File: src/rtl/bus_transfer_ctrl.sv
// bus_transfer_ctrl: round-robin arbiter and sequencer for the shared 16-bit register bus.
// Each granted transfer drives the bus mux select for the whole transfer, then pulses the
// destination load enables for one cycle and acks the owner.
// Optional feature macro: BUS_SETTLE_EN inserts SETTLE_CYCLES bus-settle cycles between
// SEL and LOAD.
module bus_transfer_ctrl #(
    parameter int unsigned NREQ          = 4,
    parameter int unsigned SETTLE_CYCLES = 1
) (
    input  logic                 clk,
    input  logic                 reset,
    input  logic [NREQ-1:0]      req,
    input  logic [4*NREQ-1:0]    src_sel,
    input  logic [11*NREQ-1:0]   dst_mask,
    output logic [3:0]           bus_sel,
    output logic [10:0]          ld_en,
    output logic [NREQ-1:0]      grant,
    output logic [NREQ-1:0]      ack,
    output logic                 err,
    output logic                 busy
);

    localparam int unsigned PW = $clog2(NREQ);

    // Reject out-of-range configurations at elaboration
    if (NREQ < 2 || NREQ > 8) begin : g_bad_nreq
        $error("NREQ must be in 2..8");
    end
    if (SETTLE_CYCLES < 1 || SETTLE_CYCLES > 15) begin : g_bad_settle
        $error("SETTLE_CYCLES must be in 1..15");
    end

`ifdef BUS_SETTLE_EN
    typedef enum logic [1:0] {StIdle, StSel, StSettle, StLoad} state_e;
`else
    typedef enum logic [1:0] {StIdle, StSel, StLoad} state_e;
`endif

    state_e        state_q, state_d;
    logic [PW-1:0] ptr_q, ptr_d;
    logic [PW-1:0] win_q, win_d;
    logic [3:0]    src_q, src_d;
    logic [10:0]   dst_q, dst_d;
`ifdef BUS_SETTLE_EN
    logic [3:0]    cnt_q, cnt_d;
`endif

    logic          found;
    logic [PW-1:0] pick;
    logic [PW-1:0] idx;
    logic [PW:0]   sum;
    logic [3:0]    src_pick;
    logic [10:0]   dst_pick;
    logic [NREQ-1:0] win_oh;
    logic          src_ok;

    // Round-robin search: first active request at or after ptr, wrapping
    always_comb begin
        found = 1'b0;
        pick  = '0;
        idx   = '0;
        sum   = '0;
        for (int unsigned k = 0; k < NREQ; k++) begin
            sum = {1'b0, ptr_q} + (PW+1)'(k);
            if (sum >= (PW+1)'(NREQ)) begin
                sum = sum - (PW+1)'(NREQ);
            end
            idx = sum[PW-1:0];
            if (!found && req[idx]) begin
                found = 1'b1;
                pick  = idx;
            end
        end
    end

    // Select the winner's source code and destination mask for latching
    always_comb begin
        src_pick = '0;
        dst_pick = '0;
        for (int unsigned i = 0; i < NREQ; i++) begin
            if (pick == PW'(i)) begin
                src_pick = src_sel[4*i +: 4];
                dst_pick = dst_mask[11*i +: 11];
            end
        end
    end

    // One-hot decode of the latched owner
    always_comb begin
        win_oh = '0;
        for (int unsigned i = 0; i < NREQ; i++) begin
            win_oh[i] = (win_q == PW'(i));
        end
    end

    // State, pointer and transfer latches
    always_ff @(posedge clk or posedge reset) begin
        if (reset) begin
            state_q <= StIdle;
            ptr_q   <= '0;
            win_q   <= '0;
            src_q   <= '0;
            dst_q   <= '0;
`ifdef BUS_SETTLE_EN
            cnt_q   <= '0;
`endif
        end else begin
            state_q <= state_d;
            ptr_q   <= ptr_d;
            win_q   <= win_d;
            src_q   <= src_d;
            dst_q   <= dst_d;
`ifdef BUS_SETTLE_EN
            cnt_q   <= cnt_d;
`endif
        end
    end

    // Next-state logic; inputs are only sampled in IDLE
    always_comb begin
        state_d = state_q;
        ptr_d   = ptr_q;
        win_d   = win_q;
        src_d   = src_q;
        dst_d   = dst_q;
`ifdef BUS_SETTLE_EN
        cnt_d   = cnt_q;
`endif
        unique case (state_q)
            StIdle: begin
                if (found) begin
                    win_d   = pick;
                    src_d   = src_pick;
                    dst_d   = dst_pick;
                    ptr_d   = (pick == PW'(NREQ-1)) ? '0 : pick + 1'b1;
                    state_d = StSel;
                end
            end
            StSel: begin
`ifdef BUS_SETTLE_EN
                cnt_d   = 4'(SETTLE_CYCLES - 1);
                state_d = StSettle;
`else
                state_d = StLoad;
`endif
            end
`ifdef BUS_SETTLE_EN
            StSettle: begin
                if (cnt_q == 4'd0) begin
                    state_d = StLoad;
                end else begin
                    cnt_d = cnt_q - 4'd1;
                end
            end
`endif
            StLoad: begin
                state_d = StIdle;
            end
            default: begin
                state_d = StIdle;
            end
        endcase
    end

    // Valid register codes are 0..8 and 10
    assign src_ok = (src_q <= 4'd8) || (src_q == 4'd10);

    // Outputs decoded from state so reset clears them immediately
    always_comb begin
        bus_sel = '0;
        ld_en   = '0;
        grant   = '0;
        ack     = '0;
        err     = 1'b0;
        busy    = 1'b0;
        if (state_q != StIdle) begin
            busy    = 1'b1;
            bus_sel = src_q;
            grant   = win_oh;
        end
        if (state_q == StLoad) begin
            ack = win_oh;
            if (src_ok) begin
                // Code 9 has no register behind it
                ld_en = dst_q & 11'h5FF;
            end else begin
                err = 1'b1;
            end
        end
    end

endmodule

File: config.mk
export PLATFORM = ihp-sg13g2
export DESIGN_NAME = bus_transfer_ctrl
export DESIGN_NICKNAME = d
export VERILOG_FILES = /design/src/rtl/bus_transfer_ctrl.sv
export SDC_FILE = /design/constraint.sdc
export NUM_CORES = 1
export LEC_CHECK = 0
export BUFFER_PORTS_ARGS = -buffer_cell sg13g2_buf_2
export CAP_MARGIN = 20
export CORE_ASPECT_RATIO = 1.1
export CORE_MARGIN = 22
export CORE_UTILIZATION = 49
export DETAILED_ROUTE_END_ITERATION = 7
export PLACE_DENSITY = 0.82
export RECOVER_POWER = 50
export REMOVE_ABC_BUFFERS = 1
export SLEW_MARGIN = 25
export SYNTH_ARGS = -nofsm -noshare
export SYNTH_HDL_FRONTEND = slang
export SYNTH_SLANG_ARGS = --single-unit
File: constraint.sdc
create_clock -name clk -period 1.5 [get_ports clk]
set_input_delay 0.3 -clock clk [delete_from_list [all_inputs] [get_ports clk]]
set_output_delay 0.3 -clock clk [all_outputs]
set_load 0.02 [all_outputs]
### After elaboration in Yosys (flattened, before gate mapping)

Index checks and enable logic that the tools add are counted.

| storage, ports and cells | value |
|---|---|
| logic and storage cells | 83 |
| memories | 0 |
| flip-flop bits (word level) | 21 |
| memory bits (writable) | 0 |
| latch bits | 0 |
| memory bits (read-only) | 0 |

| operators by class | value |
|---|---|
| divide/modulo/power cells | 0 |
| shift operators | 0 |
| bitwise gates (word level) | 0 |
| magnitude comparators | 9 |
| multiplexer cells | 39 |
| add/subtract/negate cells | 8 |
| $mul | 0 |
| equality and inequality tests | 10 |
| reductions and logical operators | 12 |

Operator list:

| cell | count |
|---|---|
| $mux W11 | 6 |
| $mux W4 | 7 |
| $mux W2 | 10 |
| $lt A2 B3 Y1 const B | 4 |
| $mux W1 | 11 |
| $eq A2 B2 Y1 const B | 5 |
| $ge A3 B3 Y1 const B | 3 |
| $bmux W1 S2 | 4 |
| $sub A2 B1 Y2 const B | 4 |
| $add A2 B2 Y3 const B | 2 |
| $eq A2 B1 Y1 const B | 3 |
| $logic_not A2 Y1 | 3 |
| $eq A4 B4 Y1 const B | 1 |
| $le A4 B4 Y1 const B | 1 |
| $pmux W2 S2 | 1 |
| $add A2 B1 Y3 const B | 1 |
| $ge A2 B3 Y1 const B | 1 |
| $logic_and A1 B1 Y1 | 3 |
| $logic_not A1 Y1 | 3 |
| $add A2 B1 Y2 const B | 1 |
| $ne A2 B2 Y1 const B | 1 |
| $reduce_and A2 Y1 | 1 |
| $reduce_bool A2 Y1 | 1 |
| $logic_or A1 B1 Y1 | 1 |

### Longest topological paths before layout

Gate-level depths: netlist of run 1.

| logic depth | value |
|---|---|
| word-level depth | 19 |
| mapped depth | 8 |
| depth with buffers taken out | 6 |

### Worst setup path before layout of run 1

OpenSTA, ideal clock, no wires.

| path | value |
|---|---|
| path type | input to register |
| start | input port req[2] |
| end | register dst_q[0] |
| data required time | 1.384 ns |
| library setup time | 0.116 ns |
| stages | 7 |
| slack | 0.278 ns |
| arrival | 1.106 ns |
| path buffers | 2 |
| cell sequence | nor2b_1 a221oi_1 buf_8 buf_16 o21ai_1 a221oi_1 or3_1 |

| between the ends | value |
|---|---|
| cells in the longest elaborated chain, start to end | 17 |

RTL lines:

| element | RTL line | RTL |
|---|---|---|
| from (decl) | 12 | `input logic [NREQ-1:0] req,` |
| $bmux W1 S2 | 69 | `if (!found && req[idx]) begin` |
| $mux W1 (implied by the code) | 69 |  |
| $mux W1 | 69 |  |
| $logic_not A1 Y1 | 69 |  |
| $logic_and A1 B1 Y1 | 69 |  |
| $mux W1 | 69 |  |
| $logic_not A1 Y1 | 69 |  |
| $logic_and A1 B1 Y1 | 69 |  |
| $mux W1 | 69 |  |
| $logic_not A1 Y1 | 69 |  |
| $logic_and A1 B1 Y1 | 69 |  |
| $mux W2 | 69 |  |
| $logic_not A2 Y1 | 81 | `if (pick == PW'(i)) begin` |
| $mux W11 (4 in series) | 81 |  |
| to (signal assigned) | 112 | `dst_q <= dst_d;` |
| to (decl) | 43 | `logic [10:0] dst_q, dst_d;` |

Several ways; a longest one is shown, not always the timed one. The select of a mux whose other input is x is not followed.
A chain may end at the register's enable or synchronous reset.

### Worst setup path in the final report of run 1

| path | value |
|---|---|
| start | register src_q[2] |
| end | output port ld_en[4] |

| between the ends | value |
|---|---|
| cells in the longest elaborated chain, start to end | 4 |

RTL lines:

| element | RTL line | RTL |
|---|---|---|
| from (decl) | 42 | `logic [3:0] src_q, src_d;` |
| from (signal assigned) | 111 | `src_q <= src_d;` |
| $le A4 B4 Y1 or $eq A4 B4 Y1 (tied branches) | 166 | `assign src_ok = (src_q <= 4'd8) \|\| (src_q == 4'd10);` |
| $logic_or A1 B1 Y1 * | 166 |  |
| $mux W11 * | 183 | `if (src_ok) begin` |
| $mux W11 * | 181 | `if (state_q == StLoad) begin` |
| to (decl) | 16 | `output logic [10:0] ld_en,` |

Every way passes the cells marked *; elsewhere a longest branch is shown, timed or not.

==> results of run 1 <==
worst min-delay path by stage:
stage                                start                      to  slack (ps)
CTS                 state_q[1]$_DFFE_PP0P_  state_q[1]$_DFFE_PP0P_         280
detailed placement  state_q[1]$_DFFE_PP0P_  state_q[1]$_DFFE_PP0P_         270
finish              state_q[1]$_DFFE_PP0P_  state_q[1]$_DFFE_PP0P_         280
floorplan           state_q[1]$_DFFE_PP0P_  state_q[1]$_DFFE_PP0P_         250
global placement    state_q[1]$_DFFE_PP0P_  state_q[1]$_DFFE_PP0P_         260
global route        state_q[1]$_DFFE_PP0P_  state_q[1]$_DFFE_PP0P_         300
registers in the layout, summed over array words and instances, names as in the netlist:
| register | cells |
|---|---|
| src_q | 4 |
| ptr_q | 2 |
| dst_q | 10 |
| state_q | 2 |
| win_q | 2 |
worst max-delay path, delay by kind of cell (launching register included):
family | cells | cell delay, ps
AOI/OAI and AO/OA | 1 | 120
buffers and inverters | 2 | 280
DFF | 1 | 190
and+or+nand+nor | 2 | 290
area by class of cell:
| cell class | instances | area, um^2 | area share |
|---|---|---|---|
| multi-input cells | 169 | 1770 | 0.448 |
| repair buffers | 124 | 1080 | 0.273 |
| tie cells | 1 | 7.26 | 0.00183 |
| flip-flops and latches | 20 | 980 | 0.248 |
| clock buffers | 5 | 72.6 | 0.0183 |
| inverters | 8 | 43.5 | 0.0110 |
layout by cell type (no fill, tap or decap), drive strengths merged:
cell type / instances
a21oi: 15
a221oi: 15
and2: 24
buf: 129
dfrbpq: 20
inv: 8
mux2: 1
nand2: 4
nand2b: 4
nand3b: 28
nand4: 1
nor2: 9
nor2b: 10
nor3: 4
nor4: 1
o21ai: 36
or2: 2
or3: 14
tielo: 1
xor2: 1
per-layer routing:
layer   GRT usage  wire, um
Metal5          0         0
Metal4          0       289
Metal3      0.109      3550
Metal2      0.202      4420
power groups by stage:
stage	clock network, mW	registers [mW]	logic, mW
final	0.237	1.20	1.54
after global routing	0.267	1.23	1.69
after CTS	0.246	1.20	1.55
after detailed placement	0	1.21	1.55
after global placement	0	1.20	1.51
after floorplan	0	1.18	1.01
logic make-up (layout without fill, tap and decap cells):
kind of cell,Yosys count,count (layout),synth area share
XOR/XNOR,1,1,0.00473
multiplexers,1,1,0.00592
other,1,1,0.00237
AO/OA/AOI/OAI,66,66,0.222
buffers and inverters,30,137,0.101
flip-flops,20,20,0.320
AND/OR/NAND/NOR,101,101,0.345
stage by stage:
step	instances	setup WS, ps	TNS, ps	power, mW
global route	327	2.01	0	3.18
CTS	327	112	0	3.00
finish	327	133	0	2.98
global placement	322	54.2	0	2.71
detailed placement	322	-13.1	-13.1	2.76
floorplan	198	-1080	-17050	2.19
==> impl_metrics.tcl, run 1 <==
set metrics [dict create \
    final_cell_area_mm2 0.00396 \
    coreArea_mm2 0.00594 \
    cts_resized 0 \
    p_leak_nw 144 \
    grt_overflow 0 \
    end_kind "primary output" \
    gr-usage-all-layers 0.0746 \
    regToRegSetupSlack_ps 140 \
    grt_antenna_before_repair 0 \
    taps 0 \
    pwr-share-seq 0.403 \
    die_h_um 127 \
    synth-seq-cells 20 \
    wl_per_cell_um 25.3 \
    critPathLaunchType "register" \
    fp.dieArea_mm2 0.0152 \
    placed_area_mm2 0.00390 \
    cts_sinks 20 \
    fill_cells 335 \
    p_sw_mw 1.04 \
    dpl.hpwl_mm 7.03 \
    fmax_mhz 732 \
    rows 21 \
    syn-cell-area_mm2 0.00307 \
    cts-root-buf "buf_4" \
    avgSynthCellArea_um2 13.9 \
    insertion_delay_ps 190 \
    cts_buffer_depth 2 \
    ctsHoldBuffers 0 \
    internal-power_mw 1.94 \
    final_max_slew_viol_count 0 \
    maxCapViolCount 0 \
    rsz0062_at_grt "no" \
    period_needed_ps 1370 \
    worstPathMaxFanout 7 \
    numCtsBuffers 5 \
    area_delta_synth_final_pct 29.0 \
    cp_slowest_stage_delay_ps 190 \
    hp-class "reg -> reg" \
    antennaDiodeCount 0 \
    final_util 0.665 \
    vias 1938 \
    drive_above_1_share 0.284 \
    viasPerCell 5.93 \
    r2r-end "dst_q[10]$_DFFE_PP0P_" \
    cts.htree.levels 2 \
    hold_depth 1 \
    ys.flop_type "dfrbpq_1" \
    relSlewSlack 0.865 \
    hold_viol 0 \
    gp_congestion 0.558 \
    p_per_area_mw_per_mm2 752 \
    ys_types 26 \
    p_comb_frac 0.517 \
    path_class "reg -> out" \
    hold_slack_ps 279 \
    synth_most_common_cell "o21ai_1" \
    cts_setup_buffers 0 \
    initial_core_util 0.516 \
    drtIter0Drc 109 \
    tightest_slew_ps 339 \
    grt_pass1_vias 1918 \
    ys_seq_area_frac 0.320 \
    synthCells 220 \
    pin_count 91 \
    reg2reg_depth 7 \
    wirelength_mm 8.26 \
    switching_share 0.349 \
    synth_warnings 1 \
    finClkSkew_ps 3.70 \
    cp_slowest_cell "dfrbpq_1" \
    drv_fanout 0 \
    antenna_left 0 \
    synth_common_cells "o21ai_1 (36), nand3b_1 (28), and2_1 (24), dfrbpq_1 (20)" \
    drcViolationCount 0 \
    endpoint "ld_en[4]" \
    layout.nets 395 \
    cp.required_ps 1200 \
    port_buffers 85 \
    crit_chain "o21ai_1, nor2b_1, buf_1, and2_1, buf_2" \
    fin_crit_sh 0.911 \
    rr_startpoint "ptr_q[1]$_DFFE_PP0P_" \
    cts_tree "built" \
    yosysTopAreaCellShare 0.320 \
    ir_drop_uv 6130 \
    status "finished clean" \
    crit_start "src_q[2]$_DFFE_PP0P_" \
    grt_pass1_wl_mm 12.4 \
    grt_max_degree 9 \
    worst_ep_arrival_time_ps 1070 \
    setup_viol 0 \
    p_clk_frac 0.080 \
    synth_top_area_cell "dfrbpq_1" \
    clk_pin_slew_ps 40 \
    ys_top_cells_by_area "dfrbpq_1 (32%), nand3b_1 (12%), o21ai_1 (11%)" \
    firstDrtPassIters 4 \
    die_w_um 119 \
]
(Power assumes the default switching activity.)
==> run 2, diff against run 1 <==
--- a/config.mk
+++ b/config.mk
@@ -7,8 +7,7 @@
 export LEC_CHECK = 0
 export BUFFER_PORTS_ARGS = -buffer_cell sg13g2_buf_2
 export CAP_MARGIN = 20
-export CORE_ASPECT_RATIO = 1.1
-export CORE_MARGIN = 22
+export CORE_ASPECT_RATIO = 1.25
 export CORE_UTILIZATION = 49
 export DETAILED_ROUTE_END_ITERATION = 7
 export PLACE_DENSITY = 0.82
==> run 2 against run 1 <==
Compared with the run above:
- cell area fell by 0.73%
- routed wire length down 9.4%
- sequential share of layout area is 0.18 points higher
- final cell count is 0.61% lower
- count of clock-buffer cells in the layout unchanged
- critical path depth rose by 3
- flip-flop and latch count unchanged
- worst hold slack worse by 2.4 ps
- via count shrank 6.1%
- critical path type is now reg -> reg
==> impl_metrics.tcl, run 2 (synthesis gave the netlist of run 1 again) <==
set metrics [dict create \
    status "finished clean" \
    cts_buffer_depth 2 \
    tightest_slew_ps 288 \
    hold_depth 1 \
    period_needed_ps 1370 \
    grt_pass1_vias 1881 \
    finClkSkew_ps 2.90 \
    pwr-share-seq 0.413 \
    p_leak_nw 151 \
    regToRegSetupSlack_ps 130 \
    drcViolationCount 0 \
    vias 1819 \
    fill_cells 363 \
    cts.htree.levels 2 \
    setup_viol 0 \
    die_h_um 123 \
    worstPathMaxFanout 8 \
    rows 23 \
    cts_sinks 20 \
    wirelength_mm 7.48 \
    crit_start "ptr_q[1]$_DFFE_PP0P_" \
    hold_viol 0 \
    p_clk_frac 0.077 \
    relSlewSlack 0.885 \
    holdPathEnd "state_q[1]$_DFFE_PP0P_" \
    grtUsagemetal3 0.113 \
    final_util 0.644 \
    grt_overflow 0 \
    grt_pass1_wl_mm 11.7 \
    routed-wl-metal4_um 228 \
    busiest_layer "Metal2" \
    layout.nets 393 \
    cts_tree "built" \
    r2r-end "src_q[2]$_DFFE_PP0P_" \
    path_class "reg -> reg" \
    gp_congestion 0.531 \
    taps 0 \
    drv_fanout 0 \
    clk_pin_slew_ps 40 \
    reg2reg_depth 8 \
    critPathLaunchType "register" \
    p_comb_frac 0.510 \
    largest_reg_flops 10 \
    drtIter0Drc 119 \
    fp.dieArea_mm2 0.0131 \
    rr_startpoint "ptr_q[1]$_DFFE_PP0P_" \
    coreArea_mm2 0.00609 \
    worst_ep_arrival_time_ps 1440 \
    dpl.hpwl_mm 6.34 \
    wl_per_cell_um 23.0 \
    hp-class "reg -> reg" \
    numCtsBuffers 5 \
    dp_slack_ps 2.77 \
    port_buffers 85 \
    maxCapViolCount 0 \
    worst_slack_ps 131 \
    fmax_mhz 730 \
    die_w_um 106 \
    largest-register "dst_q" \
    grt_max_degree 9 \
    largestRegisters "dst_q x10, src_q x4" \
    area_delta_synth_final_pct 28.0 \
    insertion_delay_ps 180 \
    worstHoldStart "state_q[1]$_DFFE_PP0P_" \
    routedLengthmetal2_mm 4.33 \
    antennaDiodeCount 0 \
    switching_share 0.344 \
    wl_metal3_mm 2.92 \
    firstDrtPassIters 5 \
    gr-usage-all-layers 0.0790 \
    grt_antenna_before_repair 0 \
    initial_core_util 0.503 \
    end_kind "register" \
    p_sw_uw 1000 \
    internal-power_mw 1.91 \
    final_max_slew_viol_count 0 \
    layout_commonest_cell "buf_2" \
    ir_drop_uv 10800 \
    cts-root-buf "buf_4" \
    fin_crit_sh 0.913 \
    use_metal4 0.00287 \
    drive_above_1_share 0.292 \
    p_per_area_mw_per_mm2 741 \
    viasPerCell 5.60 \
    grtUsagemetal2 0.210 \
    cp.required_ps 1570 \
    power_mw 2.91 \
    antenna_left 0 \
    mostFrequentLayoutCells "buf_2 (86), o21ai_1 (36), buf_1 (35)" \
    pin_count 91 \
]
==> run 2: cell type report <==
class,instances,area (um^2),area share
inverters,8,43.5,0.0111
tie cells,1,7.26,0.00185
repair buffers,122,1050,0.267
flip-flops and latches,20,980,0.250
multi-input cells,169,1770,0.452
clock buffers,5,72.6,0.0185
==> run 2: routing by layer <==
layer | up-vias | share of wire
Metal5 | - | 0
Metal4 | 0 | 0.030
Metal3 | 37 | 0.39
Metal2 | 771 | 0.58
Metal1 | 1011 | -
==> run 2: stage by stage <==
stage / hold WS (ps) / setup TNS (ps) / std cells / instance area (um^2)
floorplan: 252 / -17050 / 198 / 2800
global placement: 260 / 0 / 319 / 3860
detailed placement: 266 / 0 / 320 / 3860
CTS: 277 / 0 / 325 / 3940
global route: 289 / -11.7 / 325 / 3930
finish: 276 / 0 / 325 / 3930
==> run 2: critical path, stage by stage, from the launching register on <==
cell and delay [ps]:
dfrbpq_1 240, nand2_1 80, a221oi_1 190, buf_1 160
buf_2 110, buf_1 140, nand3b_1 110, a221oi_1 70
or3_1 160
==> run 2: power by group through the flow <==
stage | combinational [mW] | sequential, mW | clock [mW]
global route | 1.64 | 1.23 | 0.258
floorplan | 1.01 | 1.18 | 0
detailed placement | 1.50 | 1.21 | 0
finish | 1.48 | 1.20 | 0.224
CTS | 1.50 | 1.20 | 0.233
global placement | 1.47 | 1.20 | 0
==> run 2: repair_timing <==
| item | in CTS | in global routing |
|---|---|---|
| setup endpoints to repair | 0 | 8 |
| hold endpoints to repair | 0 | 0 |
| gates resized for setup | 0 | 2 |
| setup buffers | 0 | 0 |
| hold buffers | 0 | 0 |
==> run 2: worst max-delay path by stage <==
stage / end
6_report: src_q[2]$_DFFE_PP0P_
5_1_grt: src_q[2]$_DFFE_PP0P_
4_1_cts: ld_en[7]
3_5_place_dp: src_q[2]$_DFFE_PP0P_
3_3_place_gp: dst_q[8]$_DFFE_PP0P_
2_1_floorplan: dst_q[0]$_DFFE_PP0P_
==> run 3, diff against run 2 <==
--- a/config.mk
+++ b/config.mk
@@ -5,6 +5,7 @@
 export SDC_FILE = /design/constraint.sdc
 export NUM_CORES = 1
 export LEC_CHECK = 0
+export ABC_AREA = 1
 export BUFFER_PORTS_ARGS = -buffer_cell sg13g2_buf_2
 export CAP_MARGIN = 20
 export CORE_ASPECT_RATIO = 1.25
==> run 3 against run 2 <==
Compared with the run above:
- the flow now finishes with violations (setup timing)
- cell area increased by 8.4%
- setup slack got worse by 150 ps
- count of clock-buffer cells in the layout unchanged
- critical endpoint is now dst_q[5]$_DFFE_PP0P_
- largest cell class unchanged
==> impl_metrics.tcl, run 3 <==
set metrics [dict create \
    tightest_slew_ps 345 \
    ys_top_cells_by_area "dfrbpq_1 (32%), nand3_1 (13%), nand2_1 (12%)" \
    drv_fanout 0 \
    end_kind "register" \
    relSlewSlack 0.862 \
    ys.flop_type "dfrbpq_1" \
    coreArea_mm2 0.00583 \
    die_h_um 123 \
    hold_viol 0 \
    wl_metal3_mm 3.17 \
    drcViolationCount 0 \
    drtIter0Drc 149 \
    worst_slack_ps -21.5 \
    synth_top_area_cell "dfrbpq_1" \
    critPathLaunchType "register" \
    hold_depth 1 \
    layout.nets 454 \
    maxCapViolCount 0 \
    clk_pin_slew_ps 40 \
    wl_per_cell_um 20.8 \
    grt_pass1_vias 1977 \
    firstDrtPassIters 4 \
    gr-usage-all-layers 0.0833 \
    synth_common_cells "nand2_1 (49), nand3_1 (43), nor2_1 (41), inv_1 (28), nor3_1 (23)" \
    fin_cells 386 \
    synth-seq-cells 20 \
    ys_seq_area_frac 0.322 \
    fill_cells 321 \
    initial_core_util 0.521 \
    synthCells 268 \
    rr_startpoint "ptr_q[0]$_DFFE_PP0P_" \
    reg2reg_depth 14 \
    insertion_delay_ps 190 \
    yosysTopAreaCellShare 0.322 \
    grt_antenna_before_repair 0 \
    final_cell_area_mm2 0.00425 \
    cts_buffer_depth 2 \
    placed_area_mm2 0.00398 \
    grt_pass1_wl_mm 12.2 \
    cts_sinks 20 \
    dpl.hpwl_mm 6.50 \
    area_delta_synth_final_pct 40.0 \
    finClkSkew_ps 4.87 \
    largest-register "dst_q" \
    worstHoldStart "state_q[1]$_DFFE_PP0P_" \
    hp-class "reg -> reg" \
    period_needed_ps 1520 \
    holdPathEnd "state_q[1]$_DFFE_PP0P_" \
    ys_types 23 \
    r2r-end "dst_q[5]$_DFFE_PP0P_" \
    rsz0062_at_grt "yes" \
    antennaDiodeCount 0 \
    numCtsBuffers 5 \
    final_util 0.730 \
    fmax_mhz 657 \
    worst_ep_arrival_time_ps 1590 \
    viasPerCell 5.16 \
    routedLengthmetal2_mm 4.66 \
    regToRegSetupSlack_ps -20 \
    die_w_um 105 \
    largest_reg_flops 10 \
    path_class "reg -> reg" \
    dp.cells 375 \
    fin_crit_sh 1.01 \
    grt_overflow 0 \
    violations "setup timing" \
    antenna_left 0 \
    layout_commonest_cell "buf_2" \
    fp.dieArea_mm2 0.0130 \
    setup_viol 3 \
    drive_above_1_share 0.347 \
    port_buffers 85 \
    worstPathMaxFanout 8 \
    rows 22 \
    synth_most_common_cell "nand2_1" \
    vias 1993 \
    multi_input_area_mm2 0.00177 \
    syn-cell-area_mm2 0.00304 \
    grtUsagemetal2 0.227 \
    routed-wl-metal4_um 179 \
    cts-root-buf "buf_4" \
    cts_tree "built" \
    grtUsagemetal3 0.117 \
    taps 0 \
    pin_count 91 \
    ff_latch_area_um2 982 \
    wirelength_mm 8.01 \
    synth_warnings 1 \
    largestRegisters "dst_q x10, src_q x4" \
    busiest_layer "Metal2" \
    cts.htree.levels 2 \
    status "finished with violations" \
    grt_max_degree 9 \
    use_metal4 0 \
    gp_congestion 0.543 \
    mostFrequentLayoutCells "buf_2 (91), nand3_1 (43), nand2_1 (39)" \
    final_max_slew_viol_count 0 \
    avgSynthCellArea_um2 11.3 \
    cp.required_ps 1570 \
]
[run 3: changes by cell type after synthesis, moves of 7 or more]
cell      delta
and2_1      -24
nand3b_1    -28
or3_1       -14
a221oi_1    -15
nor2_1      +33
nand3_1     +43
nand2_1     +45
o21ai_1     -35
nor3_1      +19
inv_1       +21
nor2b_1      +7
[run 3: cell type report]
class,instances,share of cell area
tie cells,1,0.00171
multi-input cells,202,0.415
flip-flops and latches,20,0.231
repair buffers,128,0.295
inverters,30,0.0401
clock buffers,5,0.0171
[run 3: metal layers]
layer,up-vias,part of all wire
Metal5,-,0
Metal4,0,0.022
Metal3,39,0.40
Metal2,848,0.58
Metal1,1106,-
[run 3: stage by stage]
step,setup TNS (ps),setup WS (ps),hold WS [ps]
finish,-48.2,-21.5,271
global route,-2560,-192,283
CTS,0,8.15,273
detailed placement,-541,-70.4,263
global placement,-81.2,-23.5,257
floorplan,-2020,-148,244
[run 3: critical path: stages (launching register included)]
cell and delay (ps):
dfrbpq_2 250, xnor2_1 180, buf_1 120, nand2_1 70, nand2_2 50, nand2_1 60
nand3_1 60, nand2_2 130, buf_4 110, buf_8 80, buf_1 70, nand3_1 40
nand2_1 50, nor3_1 90, nor2b_1 40
[run 3: worst max-delay path by stage]
stage                               from                     to  slack, ps  cells after the start
finish              ptr_q[0]$_DFFE_PP0P_   dst_q[5]$_DFFE_PP0P_        -20                     14
global route        ptr_q[1]$_DFFE_PP0P_  dst_q[10]$_DFFE_PP0P_       -190                     12
CTS                 ptr_q[0]$_DFFE_PP0P_  dst_q[10]$_DFFE_PP0P_          8                     13
detailed placement                req[2]  dst_q[10]$_DFFE_PP0P_        -70                     14
global placement                  req[2]  dst_q[10]$_DFFE_PP0P_        -20                     13
floorplan           ptr_q[0]$_DFFE_PP0P_   dst_q[0]$_DFFE_PP0P_       -150                     11
[run 3: kinds of logic (layout without fill, tap and decap cells)]
kind of cell,Yosys count,count (layout),share of synthesized area
and+or+nand+nor,180,180,0.487
buffers and inverters,45,163,0.116
AOI/OAI and AO/OA,20,20,0.0627
DFF,20,20,0.322
xor gates and xnor gates,2,2,0.00955
other,1,1,0.00239
[run 3: repair_timing]
| item | CTS | global route |
|---|---|---|
| setup buffers | 0 | 6 |
| endpoints found under the setup margin | 14 | 17 |
| gates resized for setup | 4 | 27 |
| hold buffers | 0 | 0 |
| pin swaps | 1 | 11 |
| gates cloned | 0 | 0 |
Power of run 3 is left out: the tool's default activity adds up to more than one toggle a clock period on the data nets, which glitch-free logic cannot reach.
